File: src/rtl/piano_pkg.sv
// Shared definitions for the piano key path: default sizing, event entry layout, clog2 helper.
// Optional build macro KEY_EVT_TIMESTAMP_EN appends a 16-bit timestamp field to every event entry.
package piano_pkg;

  localparam int unsigned DEFAULT_NUM_KEYS   = 8;
  localparam int unsigned DEFAULT_FIFO_DEPTH = 4;
  localparam int unsigned TS_W               = 16;

  // Ceiling log2; returns 0 for n <= 1.
  function automatic int unsigned clog2(input int unsigned n);
    int unsigned r;
    r = 0;
    for (int unsigned i = 0; i < 32; i++) begin
      if ((32'd1 << i) < n) r = i + 1;
    end
    return r;
  endfunction

  // Key index width, never narrower than one bit.
  function automatic int unsigned key_idx_w(input int unsigned num_keys);
    return (num_keys <= 1) ? 1 : clog2(num_keys);
  endfunction

  // Event entry layout, MSB first: {key[key_w-1:0], press[, ts[TS_W-1:0]]}.
  function automatic int unsigned evt_entry_w(input int unsigned key_w);
`ifdef KEY_EVT_TIMESTAMP_EN
    return key_w + 1 + TS_W;
`else
    return key_w + 1;
`endif
  endfunction

endpackage

File: src/rtl/key_evt_fifo.sv
// Synchronous event FIFO with push/pop, full/empty, occupancy count and a registered head entry.
// Push while full is accepted only together with a pop; an entry pushed into an empty FIFO
// becomes visible at the head on the following cycle.
module key_evt_fifo
  import piano_pkg::*;
#(
  parameter int unsigned DATA_W = 4,
  parameter int unsigned DEPTH  = DEFAULT_FIFO_DEPTH,
  localparam int unsigned PTR_W = clog2(DEPTH),
  localparam int unsigned CNT_W = clog2(DEPTH) + 1
) (
  input  logic              clk,
  input  logic              rst,
  input  logic              push,
  input  logic [DATA_W-1:0] push_data,
  input  logic              pop,
  output logic              full,
  output logic              empty,
  output logic [CNT_W-1:0]  count,
  output logic [DATA_W-1:0] head_data
);

  logic [DATA_W-1:0] mem_q [DEPTH];
  logic [DATA_W-1:0] mem_d [DEPTH];
  logic [PTR_W-1:0]  wr_ptr_q, wr_ptr_d;
  logic [PTR_W-1:0]  rd_ptr_q, rd_ptr_d;
  logic [CNT_W-1:0]  count_q, count_d;
  logic              valid_q, valid_d;
  logic [DATA_W-1:0] head_q, head_d;
  logic              do_push, do_pop;

  assign full    = (count_q == CNT_W'(DEPTH));
  assign empty   = ~valid_q;
  assign count   = count_q;
  assign head_data = head_q;
  assign do_pop  = pop & valid_q;
  assign do_push = push & (~full | do_pop);

  // Next pointers, storage, count and head entry (head looks through a same-cycle write).
  always_comb begin
    mem_d    = mem_q;
    wr_ptr_d = wr_ptr_q;
    rd_ptr_d = rd_ptr_q;
    if (do_push) begin
      mem_d[wr_ptr_q] = push_data;
      wr_ptr_d        = wr_ptr_q + PTR_W'(1);
    end
    if (do_pop) begin
      rd_ptr_d = rd_ptr_q + PTR_W'(1);
    end
    count_d = count_q + CNT_W'(do_push) - CNT_W'(do_pop);
    valid_d = (count_d != '0);
    head_d  = valid_d ? mem_d[rd_ptr_d] : '0;
  end

  // FIFO state registers.
  always_ff @(posedge clk or posedge rst) begin
    if (rst) begin
      for (int i = 0; i < int'(DEPTH); i++) mem_q[i] <= '0;
      wr_ptr_q <= '0;
      rd_ptr_q <= '0;
      count_q  <= '0;
      valid_q  <= 1'b0;
      head_q   <= '0;
    end else begin
      mem_q    <= mem_d;
      wr_ptr_q <= wr_ptr_d;
      rd_ptr_q <= rd_ptr_d;
      count_q  <= count_d;
      valid_q  <= valid_d;
      head_q   <= head_d;
    end
  end

endmodule

File: src/rtl/key_event_encoder.sv
// Turns debounced key level changes into ordered press/release events behind a valid/ready FIFO.
// A key that toggles back while its first edge is still pending is dropped and flagged (cancel_flag).
// Optional build macro KEY_EVT_TIMESTAMP_EN adds a free-running 16-bit counter and the evt_ts output.
module key_event_encoder
  import piano_pkg::*;
#(
  parameter int unsigned NUM_KEYS   = DEFAULT_NUM_KEYS,
  parameter int unsigned FIFO_DEPTH = DEFAULT_FIFO_DEPTH,
  parameter int unsigned KEY_W      = key_idx_w(NUM_KEYS),
  localparam int unsigned CNT_W     = clog2(FIFO_DEPTH) + 1
) (
  input  logic                clk,
  input  logic                rst,
  input  logic [NUM_KEYS-1:0] key_level,
  output logic                evt_valid,
  input  logic                evt_ready,
  output logic [KEY_W-1:0]    evt_key,
  output logic                evt_press,
  output logic [CNT_W-1:0]    evt_count,
`ifdef KEY_EVT_TIMESTAMP_EN
  output logic [TS_W-1:0]     evt_ts,
`endif
  output logic                cancel_flag
);

  localparam int unsigned ENTRY_W = evt_entry_w(KEY_W);

  logic [NUM_KEYS-1:0] prev_q, prev_d;
  logic [NUM_KEYS-1:0] pending_q, pending_d;
  logic [NUM_KEYS-1:0] ptype_q, ptype_d;
  logic                cancel_q, cancel_d;
  logic [NUM_KEYS-1:0] edge_hit;
  logic                sel_found;
  logic [KEY_W-1:0]    sel_idx;
  logic                push, pop, fifo_full, fifo_empty;
  logic [ENTRY_W-1:0]  push_data, head_data;

  assign edge_hit = key_level ^ prev_q;
  assign pop      = evt_valid & evt_ready;
  assign push     = sel_found & (~fifo_full | pop);

  // Lowest-index pending key that is not being toggled again this cycle.
  always_comb begin
    sel_found = 1'b0;
    sel_idx   = '0;
    for (int i = 0; i < int'(NUM_KEYS); i++) begin
      if (!sel_found && pending_q[i] && !edge_hit[i]) begin
        sel_found = 1'b1;
        sel_idx   = KEY_W'(i);
      end
    end
  end

  // Edge capture into the pending set, cancellation of re-toggled keys, and dequeue on push.
  always_comb begin
    prev_d    = key_level;
    pending_d = pending_q;
    ptype_d   = ptype_q;
    cancel_d  = cancel_q;
    for (int i = 0; i < int'(NUM_KEYS); i++) begin
      if (edge_hit[i]) begin
        if (pending_q[i]) begin
          pending_d[i] = 1'b0;
          cancel_d     = 1'b1;
        end else begin
          pending_d[i] = 1'b1;
          ptype_d[i]   = key_level[i];
        end
      end
    end
    if (push) pending_d[sel_idx] = 1'b0;
  end

  // Edge-tracking state registers.
  always_ff @(posedge clk or posedge rst) begin
    if (rst) begin
      prev_q    <= '0;
      pending_q <= '0;
      ptype_q   <= '0;
      cancel_q  <= 1'b0;
    end else begin
      prev_q    <= prev_d;
      pending_q <= pending_d;
      ptype_q   <= ptype_d;
      cancel_q  <= cancel_d;
    end
  end

`ifdef KEY_EVT_TIMESTAMP_EN
  logic [TS_W-1:0] ts_q, ts_d;

  assign ts_d = ts_q + TS_W'(1);

  // Free-running timestamp, wraps naturally at 0xFFFF.
  always_ff @(posedge clk or posedge rst) begin
    if (rst) ts_q <= '0;
    else     ts_q <= ts_d;
  end

  // Stamp matches the counter value visible once the entry has been written.
  assign push_data = {sel_idx, ptype_q[sel_idx], ts_d};
  assign evt_ts    = head_data[TS_W-1:0];
`else
  assign push_data = {sel_idx, ptype_q[sel_idx]};
`endif

  key_evt_fifo #(
    .DATA_W (ENTRY_W),
    .DEPTH  (FIFO_DEPTH)
  ) u_fifo (
    .clk       (clk),
    .rst       (rst),
    .push      (push),
    .push_data (push_data),
    .pop       (pop),
    .full      (fifo_full),
    .empty     (fifo_empty),
    .count     (evt_count),
    .head_data (head_data)
  );

  assign evt_valid   = ~fifo_empty;
  assign evt_key     = head_data[ENTRY_W-1 -: KEY_W];
  assign evt_press   = head_data[ENTRY_W-KEY_W-1];
  assign cancel_flag = cancel_q;

endmodule

File: config.mk
export PLATFORM = ihp-sg13g2
export DESIGN_NAME = key_event_encoder
export DESIGN_NICKNAME = d
export VERILOG_FILES = /design/src/rtl/piano_pkg.sv /design/src/rtl/key_evt_fifo.sv /design/src/rtl/key_event_encoder.sv
export SDC_FILE = /design/constraint.sdc
export NUM_CORES = 1
export LEC_CHECK = 0
export BUFFER_PORTS_ARGS = -buffer_cell sg13g2_buf_2
export CAP_MARGIN = 20
export CORE_AREA = 20 20 116 119
export CTS_CLUSTER_DIAMETER = 200
export DETAILED_ROUTE_END_ITERATION = 10
export DIE_AREA = 0 0 136 139
export GPL_TIMING_DRIVEN = 0
export HOLD_SLACK_MARGIN = 0.08
export PLACE_DENSITY = 0.86
export SETUP_SLACK_MARGIN = 0.3
export SLEW_MARGIN = 20
export SYNTH_ARGS = -nofsm -noshare
export SYNTH_HDL_FRONTEND = slang
export SYNTH_HIERARCHICAL = 1
export SYNTH_SLANG_ARGS = --single-unit
File: constraint.sdc
create_clock -name clk -period 3.2 [get_ports clk]
set_clock_uncertainty 0.1 [all_clocks]
set_input_delay 0.32 -clock clk [delete_from_list [all_inputs] [get_ports clk]]
set_output_delay 0.32 -clock clk [all_outputs]
set_load 0.02 [all_outputs]
==> flow_metrics.py, run 1 <==
metrics = {
    "status": {
        "status": "finished clean",
    },
    "synthesis": {
        "synth_flop_cell": "dfrbpq_1",
        "ys_ff_latch": 53,
        "synthCells": 331,
        "synth.yosys.warnings": 4,
        "ys_seq_area_share_pct": 50.6,
        "synthesis.nets": 342,
        "syn_area_um2": 5130,
        "avgSynthCellArea_um2": 15.5,
        "ys_types": 30,
    },
    "pwr": {
        "p_sw_mw": 0.763,
        "powerDensity_nw_per_um2": 423,
        "p_seq_share_pct": 54.1,
        "switching_share_pct": 31.4,
        "cellLeakagePower_nw": 233,
        "pwr-share-comb_pct": 35.7,
        "intPower_mw": 1.67,
        "clkPwrFrac_pct": 10.2,
        "ir_worst_vdd_mv": 2.26,
    },
    "placement": {
        "gp_congestion": 0.474,
        "dp_cells": 373,
        "port_buffers": 19,
        "place_hpwl_um": 7000,
    },
    "drt": {
        "ant_nets": 0,
        "drt_pass1_iterations": 4,
        "vias_per_cell": 6.35,
        "drc": 0,
        "drt_wl_total_um": 9060,
        "detail_route.wl_per_cell_um": 23.1,
        "vias": 2495,
        "drtIter0Drc": 217,
    },
    "final_layout": {
        "final_layout_size_suffix_gt1_share_pct": 9.92,
        "nNetsFinal": 403,
        "n_antenna_cell": 0,
        "synthToLayoutAreaGrowth_pct": 12.0,
        "final_cells": 393,
    },
    "floorplan": {
        "initial_utilization_pct": 56.8,
        "die_area_um2": 18900,
        "num_rows": 25,
        "io_pins": 20,
        "die_h_um": 139,
        "die_w_um": 136,
        "num_tap_cells": 0,
        "core_area_um2": 9030,
    },
    "sta": {
        "drv_fanout": 0,
        "max_slew_margin_pct": 89.5,
        "rsz0062_at_grt": "false",
        "tightest_slew_ns": 0.262,
        "finalCritPeriodShare_pct": 81.5,
        "hold_viol": 0,
        "fmax_mhz": 384,
        "period_minus_slack_ns": 2.61,
        "drv_slew": 0,
        "setup_tns_ns": 0,
        "setup_viol": 0,
    },
    "grt": {
        "track_usage_pct": 6.79,
        "grt_overflow": 0,
        "grt_start_max_net_pins": 9,
        "grt_pass1_wl_um": 14700,
        "grt_pass1_vias": 2444,
        "antenna_found_initial": 0,
    },
    "clock_tree": {
        "clk_pin_slew_worst_paths_ns": 0.05,
        "cts_tree": "done",
        "hold_buffers": 4,
        "post-cts-setup-buffer-count": 0,
        "cts-resized-gates": 0,
        "htree_levels": 3,
        "clock-sinks": 53,
        "cts-root-buf": "buf_4",
        "cts_buffers": 9,
        "cts.path.max_buffers": 2,
        "clock_latency_ns": 0.24,
    },
    "setup_path": {
        "crit_path_max_incr_delay_ns": 0.36,
        "worstSetupPathType": "in2reg",
        "cp.buffers_inverters": 6,
        "endpoint_kind": "register",
        "worstPathCellList": "dlygate4sd3_1, buf_2, xnor2_1, a22oi_1, buf_2, buf_1, and3_1, a22oi_1, buf_2, buf_1, or4_1, nand4_1, a221oi_1, a21o_1",
        "crit_path_frequent_cell": "buf_2",
        "slowest_stage": "dlygate4sd3_1",
        "cp.required_ns": 3.22,
        "start_kind": "input port",
        "crit_arrival_ns": 2.63,
        "crit_family": "buffers and inverters",
        "crit_fanout": 8,
    },
    "run": {
        "cap_viol_max_count": 0,
    },
    "hold_path": {
        "hp-class": "reg2reg",
    },
}
per-layer routing:
metal   track usage (%)  wire [um]  up-vias
Metal5                0          0        -
Metal3             9.98       3650       84
Metal4                0        529        0
Metal1                -          -     1292
Metal2             18.0       4890     1119
sequential cells by signal, summed over array words and instances (netlist names):
register / count
cancel_flag: 1
pending_q: 8
prev_q: 8
ptype_q: 8
u_fifo/count: 3
u_fifo/head_data: 4
u_fifo/mem_q: 16
u_fifo/rd_ptr_q: 2
u_fifo/valid_q: 1
u_fifo/wr_ptr_q: 2
worst register-to-register path, delay by kind of cell (launching register included):
family / cells / stage delay, ns
AO/OA/AOI/OAI: 4 / 0.64
XOR/XNOR: 1 / 0.19
buffers and inverters: 4 / 0.53
flip-flops: 1 / 0.21
AND/OR/NAND/NOR: 3 / 0.51
synth_stat cells (4+ instances only):
library cell,count,area (um^2)
a21o_1,6,76.2
a21oi_1,19,172
a221oi_1,6,87.1
a22oi_1,11,119
and2_1,8,72.6
and3_1,5,63.5
buf_2,4,36.3
dfrbpq_1,53,2600
inv_1,19,103
nand2_1,57,414
nand2b_1,14,127
nand3_1,6,54.4
nand4_1,4,43.5
nor2_1,27,196
nor2b_1,5,45.4
nor3_1,4,36.3
o21ai_1,49,445
or2_1,6,54.4
xnor2_1,13,189
power by group through the flow:
stage | Combinational (mW) | Sequential [mW] | Clock (mW)
3_3_place_gp | 0.790 | 1.31 | 0
3_5_place_dp | 0.849 | 1.32 | 0
5_1_grt | 0.956 | 1.33 | 0.281
4_1_cts | 0.858 | 1.31 | 0.255
6_report | 0.867 | 1.31 | 0.248
2_1_floorplan | 0.595 | 1.32 | 0
logic make-up (layout without fill, tap and decap cells):
| family | Yosys count | in the layout | synth area share, % |
|---|---|---|---|
| compound gates | 91 | 91 | 17.5 |
| simple gates | 143 | 143 | 23.3 |
| flops | 53 | 53 | 50.6 |
| mux | 1 | 1 | 0.354 |
| buf+inv | 29 | 91 | 4.25 |
| xor+xnor | 14 | 14 | 3.96 |
metrics by stage:
step	utilization [%]	power [mW]	cell area, um^2	hold slack (ns)	setup slack, ns
after floorplan	-	1.91	5130	0.177	1.37
after global placement	58.7	2.10	5300	0.195	0.938
after detailed placement	60.6	2.17	5470	0.193	0.815
after CTS	62.9	2.42	5680	0.0802	0.698
after global routing	63.7	2.57	5750	0.233	0.504
final	63.7	2.43	5750	0.216	0.593
cell usage in the layout (no fill, tap or decap):
master,Yosys,final
nand3_1,6,6
inv_4,1,1
and2_1,8,8
inv_1,19,22
dfrbpq_1,53,53
nand2_2,1,1
nand2b_1,14,14
buf_4,2,11
xor2_1,1,1
nor2b_1,5,5
and3_1,5,5
or4_1,2,2
buf_1,2,25
a21o_1,6,6
a21oi_1,19,19
nor2_1,27,27
or2_2,1,1
a22oi_1,11,11
nand2_1,57,57
dlygate4sd3_1,0,8
o21ai_1,49,49
buf_2,4,23
mux2_1,1,1
or2_1,6,6
nand4_1,4,4
a221oi_1,6,6
nor2_2,1,1
buf_8,1,1
nand3b_1,2,2
xnor2_1,13,13
nor3_1,4,4
worst paths after layout:
| path | from | to | slack [ns] | depth (start not counted) |
|---|---|---|---|---|
| setup reg to reg | prev_q[3] | u_fifo/head_data[3] | 0.91 | 12 |
| min in group asynchronous | rst | u_fifo/mem_q[12] | 0.33 | 3 |
| hold reg to reg | u_fifo/mem_q[13] | u_fifo/mem_q[13] | 0.22 | 2 |
| max in group asynchronous | rst | u_fifo/mem_q[1] | 2.13 | 5 |
| hold / removal | u_fifo/mem_q[13] | u_fifo/mem_q[13] | 0.22 | 2 |
| setup / recovery | key_level[3] | u_fifo/head_data[3] | 0.59 | 14 |
area by class of cell:
class | instances | area (um^2)
plain buffers | 9 | 103
multi-input cells | 249 | 2320
flip-flops and latches | 53 | 2600
clock buffers | 9 | 131
repair buffers | 50 | 470
inverters | 20 | 114
fillers | 488 | 3280
clock inverters | 3 | 16.3
No activity file was read; power rests on OpenSTA's default activity.
==> run 2: changes to the inputs <==
--- a/config.mk
+++ b/config.mk
@@ -7,13 +7,13 @@
 export LEC_CHECK = 0
 export BUFFER_PORTS_ARGS = -buffer_cell sg13g2_buf_2
 export CAP_MARGIN = 20
-export CORE_AREA = 20 20 116 119
+export CORE_AREA = 20 20 119 122
 export CTS_CLUSTER_DIAMETER = 200
 export DETAILED_ROUTE_END_ITERATION = 10
-export DIE_AREA = 0 0 136 139
+export DIE_AREA = 0 0 139 142
 export GPL_TIMING_DRIVEN = 0
 export HOLD_SLACK_MARGIN = 0.08
-export PLACE_DENSITY = 0.86
+export PLACE_DENSITY = 0.85
 export SETUP_SLACK_MARGIN = 0.3
 export SLEW_MARGIN = 20
 export SYNTH_ARGS = -nofsm -noshare
==> constraint.sdc (replaced) <==
create_clock -name clk -period 2.13 [get_ports clk]
set_clock_uncertainty 0.1 [all_clocks]
set_input_delay 0.213 -clock clk [delete_from_list [all_inputs] [get_ports clk]]
set_output_delay 0.213 -clock clk [all_outputs]
set_load 0.02 [all_outputs]
==> run 2 against run 1 <==
  * Hold slack worse by 0.056 ns
  * Final cell count up 9.9%
  * Sequential cell count unchanged
  * Register-to-register slack worse by 0.72 ns
  * First-iteration DRC count down 6.0%
  * Setup slack worse by 0.40 ns
==> flow_metrics.py, run 2 (synthesis results as in run 1) <==
metrics = {
    "status": {
        "status": "finished clean",
    },
    "drt": {
        "vias_per_cell": 6.33,
        "drt_wl_total_um": 10000,
        "detail_route.wl_per_cell_um": 23.3,
        "vias": 2733,
        "ant_nets": 0,
        "drtIter0Drc": 204,
        "drc": 0,
        "drt_pass1_iterations": 4,
    },
    "setup_path": {
        "crit_path_max_incr_delay_ns": 0.20,
        "crit_fanout": 6,
        "worstSetupPathType": "reg2reg",
        "crit_arrival_ns": 1.97,
        "cp.required_ns": 2.16,
        "slowest_stage": "dfrbpq_2",
        "endpoint_kind": "register",
        "worstPathCellList": "xnor2_1, a22oi_1, buf_2, buf_8, and3_2, a22oi_1, buf_1, buf_2, buf_8, nand3_1, buf_4, o21ai_1, a221oi_1, a21o_1",
        "start_kind": "register",
    },
    "final_layout": {
        "n_antenna_cell": 0,
        "regMostFlops": "u_fifo/mem_q",
        "synthToLayoutAreaGrowth_pct": 20.7,
        "fin_util_pct": 64.0,
        "largest_reg_flops": 16,
        "final_layout_size_suffix_gt1_share_pct": 16.0,
        "fillerInstances": 473,
        "nNetsFinal": 442,
        "layout_common_cells": "nand2_1 (55), dfrbpq_1 (50), o21ai_1 (49), buf_1 (49), buf_2 (29)",
        "layout_commonest_cell": "nand2_1",
    },
    "sta": {
        "tightest_slew_ns": 0.240,
        "hold_viol": 0,
        "drv_fanout": 0,
        "rsz0062_at_grt": "true",
        "fmax_mhz": 515,
        "max_slew_margin_pct": 90.4,
        "drv_slew": 0,
        "finalCritPeriodShare_pct": 91.1,
        "period_minus_slack_ns": 1.94,
        "setup_viol": 0,
    },
    "floorplan": {
        "num_rows": 26,
        "core_area_um2": 9670,
        "die_h_um": 142,
        "initial_utilization_pct": 53.0,
        "die_area_um2": 19700,
        "num_tap_cells": 0,
        "die_w_um": 139,
        "io_pins": 20,
    },
    "clock_tree": {
        "cts.path.max_buffers": 2,
        "htree_levels": 3,
        "cts-root-buf": "buf_4",
        "cts_buffers": 9,
        "clock_latency_ns": 0.24,
        "clock-sinks": 53,
        "cts_tree": "done",
        "clk_pin_slew_worst_paths_ns": 0.05,
    },
    "grt": {
        "track_usage_pct": 7.04,
        "grt_pass1_wl_um": 15900,
        "grt_start_max_net_pins": 9,
        "antenna_found_initial": 0,
        "grt_overflow": 0,
        "grt_pass1_vias": 2643,
    },
    "pwr": {
        "pwr-share-comb_pct": 40.9,
        "p_sw_mw": 1.27,
        "intPower_mw": 2.71,
        "cellLeakagePower_nw": 261,
        "switching_share_pct": 31.8,
        "clkPwrFrac_pct": 9.3,
        "ir_worst_vdd_mv": 6.80,
        "p_total_mw": 3.98,
        "powerDensity_nw_per_um2": 643,
        "p_seq_share_pct": 49.8,
    },
    "hold_path": {
        "hp-class": "in2reg",
    },
    "placement": {
        "place_hpwl_um": 6950,
        "port_buffers": 19,
        "gp_congestion": 0.496,
    },
    "run": {
        "cap_viol_max_count": 0,
    },
}
-- run 2: changes by cell type in the layout (fill, tap and decap cells not counted), sizes merged --
cell,before,now
buf,60,99
-- run 2: power groups by stage --
stage	clock network (mW)	logic [mW]	registers (mW)
6_report	0.371	1.63	1.98
5_1_grt	0.410	1.77	2.00
4_1_cts	0.375	1.46	1.97
3_5_place_dp	0	1.28	1.99
3_3_place_gp	0	1.19	1.97
2_1_floorplan	0	0.894	1.98
-- run 2: repair_timing --
action,CTS,global route
hold endpoints to repair,16,0
resized for setup,19,14
pin swaps,17,23
cloned,0,0
hold buffers,8,0
endpoints found under the setup margin,25,20
setup buffers,24,16
-- run 2: final timing paths --
check,startpoint,cells after the start,end,slack [ns]
max,prev_q[3],14,u_fifo/head_data[0],0.19
max reg2reg,prev_q[3],14,u_fifo/head_data[0],0.19
max in group asynchronous,rst,4,u_fifo/mem_q[11],1.23
min,key_level[1],3,pending_q[1],0.16
min reg2reg,u_fifo/mem_q[1],2,u_fifo/mem_q[1],0.21
min in group asynchronous,rst,3,u_fifo/mem_q[6],0.30
-- run 2: through the flow --
stage	hold slack [ns]	area (um^2)	setup slack (ns)	TNS [ns]	instances
after global routing	0.148	6190	0.0712	0	432
final	0.160	6190	0.190	0	432
after detailed placement	0.196	5460	-0.270	-1.32	372
after global placement	0.193	5300	-0.0262	-0.0502	350
after CTS	0.155	6010	0.227	0	416
after floorplan	0.145	5130	0.403	0	331
-- run 2: final cells by class --
class,count,area [um^2],share of cell area (%)
Buffer,9,103,1.67
Sequential cell,53,2600,42.0
Multi-Input combinational cell,249,2360,38.1
Timing Repair Buffer,89,865,14.0
Clock buffer,9,131,2.11
Inverter,20,116,1.88
Clock inverter,3,16.3,0.264
-- run 2: critical path: cells and delay by family, from the launching register on --
family	cells	cell delay (ns)
flops	1	0.20
xor+xnor	1	0.12
compound gates	5	0.64
simple gates	2	0.19
buf+inv	6	0.59
-- run 2: layer usage --
layer	routed length [um]	track usage, %	share of wire (%)	vias up
Metal1	-	-	-	1371
Metal2	5300	19.0	53	1257
Metal3	4200	10.1	42	103
Metal4	541	0.266	5.4	2
Metal5	8	0	0.080	-
==> run 3: changes to the inputs <==
--- a/config.mk
+++ b/config.mk
@@ -8,12 +8,12 @@
 export BUFFER_PORTS_ARGS = -buffer_cell sg13g2_buf_2
 export CAP_MARGIN = 20
 export CORE_AREA = 20 20 119 122
-export CTS_CLUSTER_DIAMETER = 200
 export DETAILED_ROUTE_END_ITERATION = 10
 export DIE_AREA = 0 0 139 142
 export GPL_TIMING_DRIVEN = 0
 export HOLD_SLACK_MARGIN = 0.08
-export PLACE_DENSITY = 0.85
+export MAX_ROUTING_LAYER = Metal4
+export PLACE_DENSITY_LB_ADDON = 0.1
 export SETUP_SLACK_MARGIN = 0.3
 export SLEW_MARGIN = 20
 export SYNTH_ARGS = -nofsm -noshare
==> run 3 against run 2 <==
  * Critical path depth grew 2
  * Hold slack lost 0.0054 ns
  * Critical path type unchanged
  * Core utilization shrank 0.075 points
  * Largest power group unchanged
  * Sequential share of layout area is essentially flat
  * Global-route usage grew 2.5 points
  * Die area is the same
  * First-iteration DRC count shrank 19%
  * Sequential power is essentially flat
==> flow_metrics.py, run 3 (synthesis results as in run 1) <==
metrics = {
    "placement": {
        "place_hpwl_um": 6910,
        "post_dp_cell_area_um2": 5460,
        "port_buffers": 19,
        "dp_cells": 372,
        "gp_congestion": 0.605,
    },
    "final_layout": {
        "layout_common_cells": "nand2_1 (54), dfrbpq_1 (50), o21ai_1 (49), buf_1 (46), buf_2 (33)",
        "synthToLayoutAreaGrowth_pct": 20.5,
        "n_antenna_cell": 0,
        "final_layout_size_suffix_gt1_share_pct": 17.2,
        "stdcell_area_um2": 6180,
        "fillerInstances": 516,
        "layout_commonest_cell": "nand2_1",
        "regMostFlops": "u_fifo/mem_q",
        "final_cells": 431,
        "nNetsFinal": 441,
        "largest_reg_flops": 16,
    },
    "sta": {
        "max_slew_margin_pct": 89.3,
        "drv_slew": 0,
        "period_minus_slack_ns": 1.99,
        "setup_tns_ns": 0,
        "holdWs_ns": 0.155,
        "tightest_slew_ns": 0.268,
        "finalCritPeriodShare_pct": 93.5,
        "setup_viol": 0,
        "hold_viol": 0,
        "drv_fanout": 0,
        "fmax_mhz": 502,
        "rsz0062_at_grt": "true",
    },
    "drt": {
        "vias_per_cell": 6.08,
        "drtIter0Drc": 165,
        "detail_route.wl_per_cell_um": 23.1,
        "drt_wl_total_um": 9940,
        "drt_pass1_iterations": 4,
        "vias": 2622,
        "drc": 0,
        "ant_nets": 0,
    },
    "run": {
        "cap_viol_max_count": 0,
    },
    "grt": {
        "track_usage_pct": 9.57,
        "grt_pass1_vias": 2679,
        "grt_overflow": 0,
        "grt_start_max_net_pins": 9,
        "antenna_found_initial": 0,
        "grt_pass1_wl_um": 15600,
    },
    "pwr": {
        "ir_worst_vdd_mv": 11.0,
        "cellLeakagePower_nw": 252,
        "powerDensity_nw_per_um2": 637,
    },
    "clock_tree": {
        "htree_levels": 3,
        "clk_pin_slew_worst_paths_ns": 0.05,
        "cts_tree": "done",
        "cts.path.max_buffers": 2,
        "clock_latency_ns": 0.23,
        "cts-root-buf": "buf_4",
        "cts_buffers": 9,
        "clock-sinks": 53,
    },
    "setup_path": {
        "cp.required_ns": 2.15,
        "endpoint_kind": "register",
        "start_kind": "register",
        "crit_fanout": 3,
        "crit_arrival_ns": 2.01,
        "worstSetupPathType": "reg2reg",
    },
    "floorplan": {
        "num_rows": 26,
        "num_tap_cells": 0,
        "die_w_um": 139,
        "initial_utilization_pct": 53.0,
        "io_pins": 20,
        "die_area_um2": 19700,
        "core_area_um2": 9670,
        "die_h_um": 142,
    },
    "status": {
        "status": "finished clean",
    },
    "hold_path": {
        "hp-class": "in2reg",
    },
}
==> run 3: cell type report <==
cell class,instances,area [um^2],share of cell area [%]
Sequential cell,53,2600,42.1
Inverter,20,114,1.85
Buffer,9,103,1.67
Clock inverter,3,16.3,0.264
Multi-Input combinational cell,249,2370,38.4
Timing Repair Buffer,88,842,13.6
Clock buffer,9,131,2.11
==> run 3: where the power goes <==
part           total, mW  switching, mW  internal [mW]
Sequential          1.98          0.163           1.82
Clock              0.368          0.208          0.160
Combinational       1.59          0.873          0.718
==> run 3: final timing paths <==
| check | from | endpoint | slack [ns] | depth (start not counted) |
|---|---|---|---|---|
| max | prev_q[3] | u_fifo/head_data[0] | 0.14 | 16 |
| min | key_level[6] | pending_q[6] | 0.15 | 3 |
| max reg2reg | prev_q[3] | u_fifo/head_data[0] | 0.14 | 16 |
| min reg2reg | u_fifo/mem_q[10] | u_fifo/mem_q[10] | 0.21 | 2 |
| max in group asynchronous | rst | pending_q[6] | 1.30 | 4 |
| min in group asynchronous | rst | pending_q[1] | 0.30 | 3 |
==> run 3: metal layers <==
metal	global-route usage (%)	wire length, um	up-vias
Metal1	-	-	1363
Metal2	16.8	4910	1180
Metal3	11.3	4600	79
Metal4	0	427	0
Metal5	-	0	-
==> run 3: timing repair <==
item / in CTS / in global routing
endpoints found under the hold margin: 16 / 0
setup buffers: 27 / 12
pin swaps: 15 / 15
hold buffers: 8 / 0
resized for setup: 21 / 16
setup endpoints to repair: 25 / 18
==> run 3: worst max-delay path, stage by stage (launching register included) <==
cell,delay [ns]
dfrbpq_2,0.20
xnor2_1,0.12
buf_1,0.11
buf_1,0.07
buf_1,0.06
buf_2,0.08
and2_1,0.11
a21oi_2,0.04
o21ai_1,0.10
a22oi_1,0.10
buf_1,0.09
mux2_1,0.16
nand2_2,0.09
nor2_2,0.09
a21oi_2,0.06
a221oi_1,0.19
a21o_1,0.11
==> run 3: stage by stage <==
step	power [mW]	setup WS (ns)	utilization, %
floorplan	2.87	0.403	-
global placement	3.20	-0.0624	54.8
detailed placement	3.27	-0.260	56.5
CTS	3.82	0.234	62.3
global route	4.15	0.0236	63.9
finish	3.94	0.139	63.9
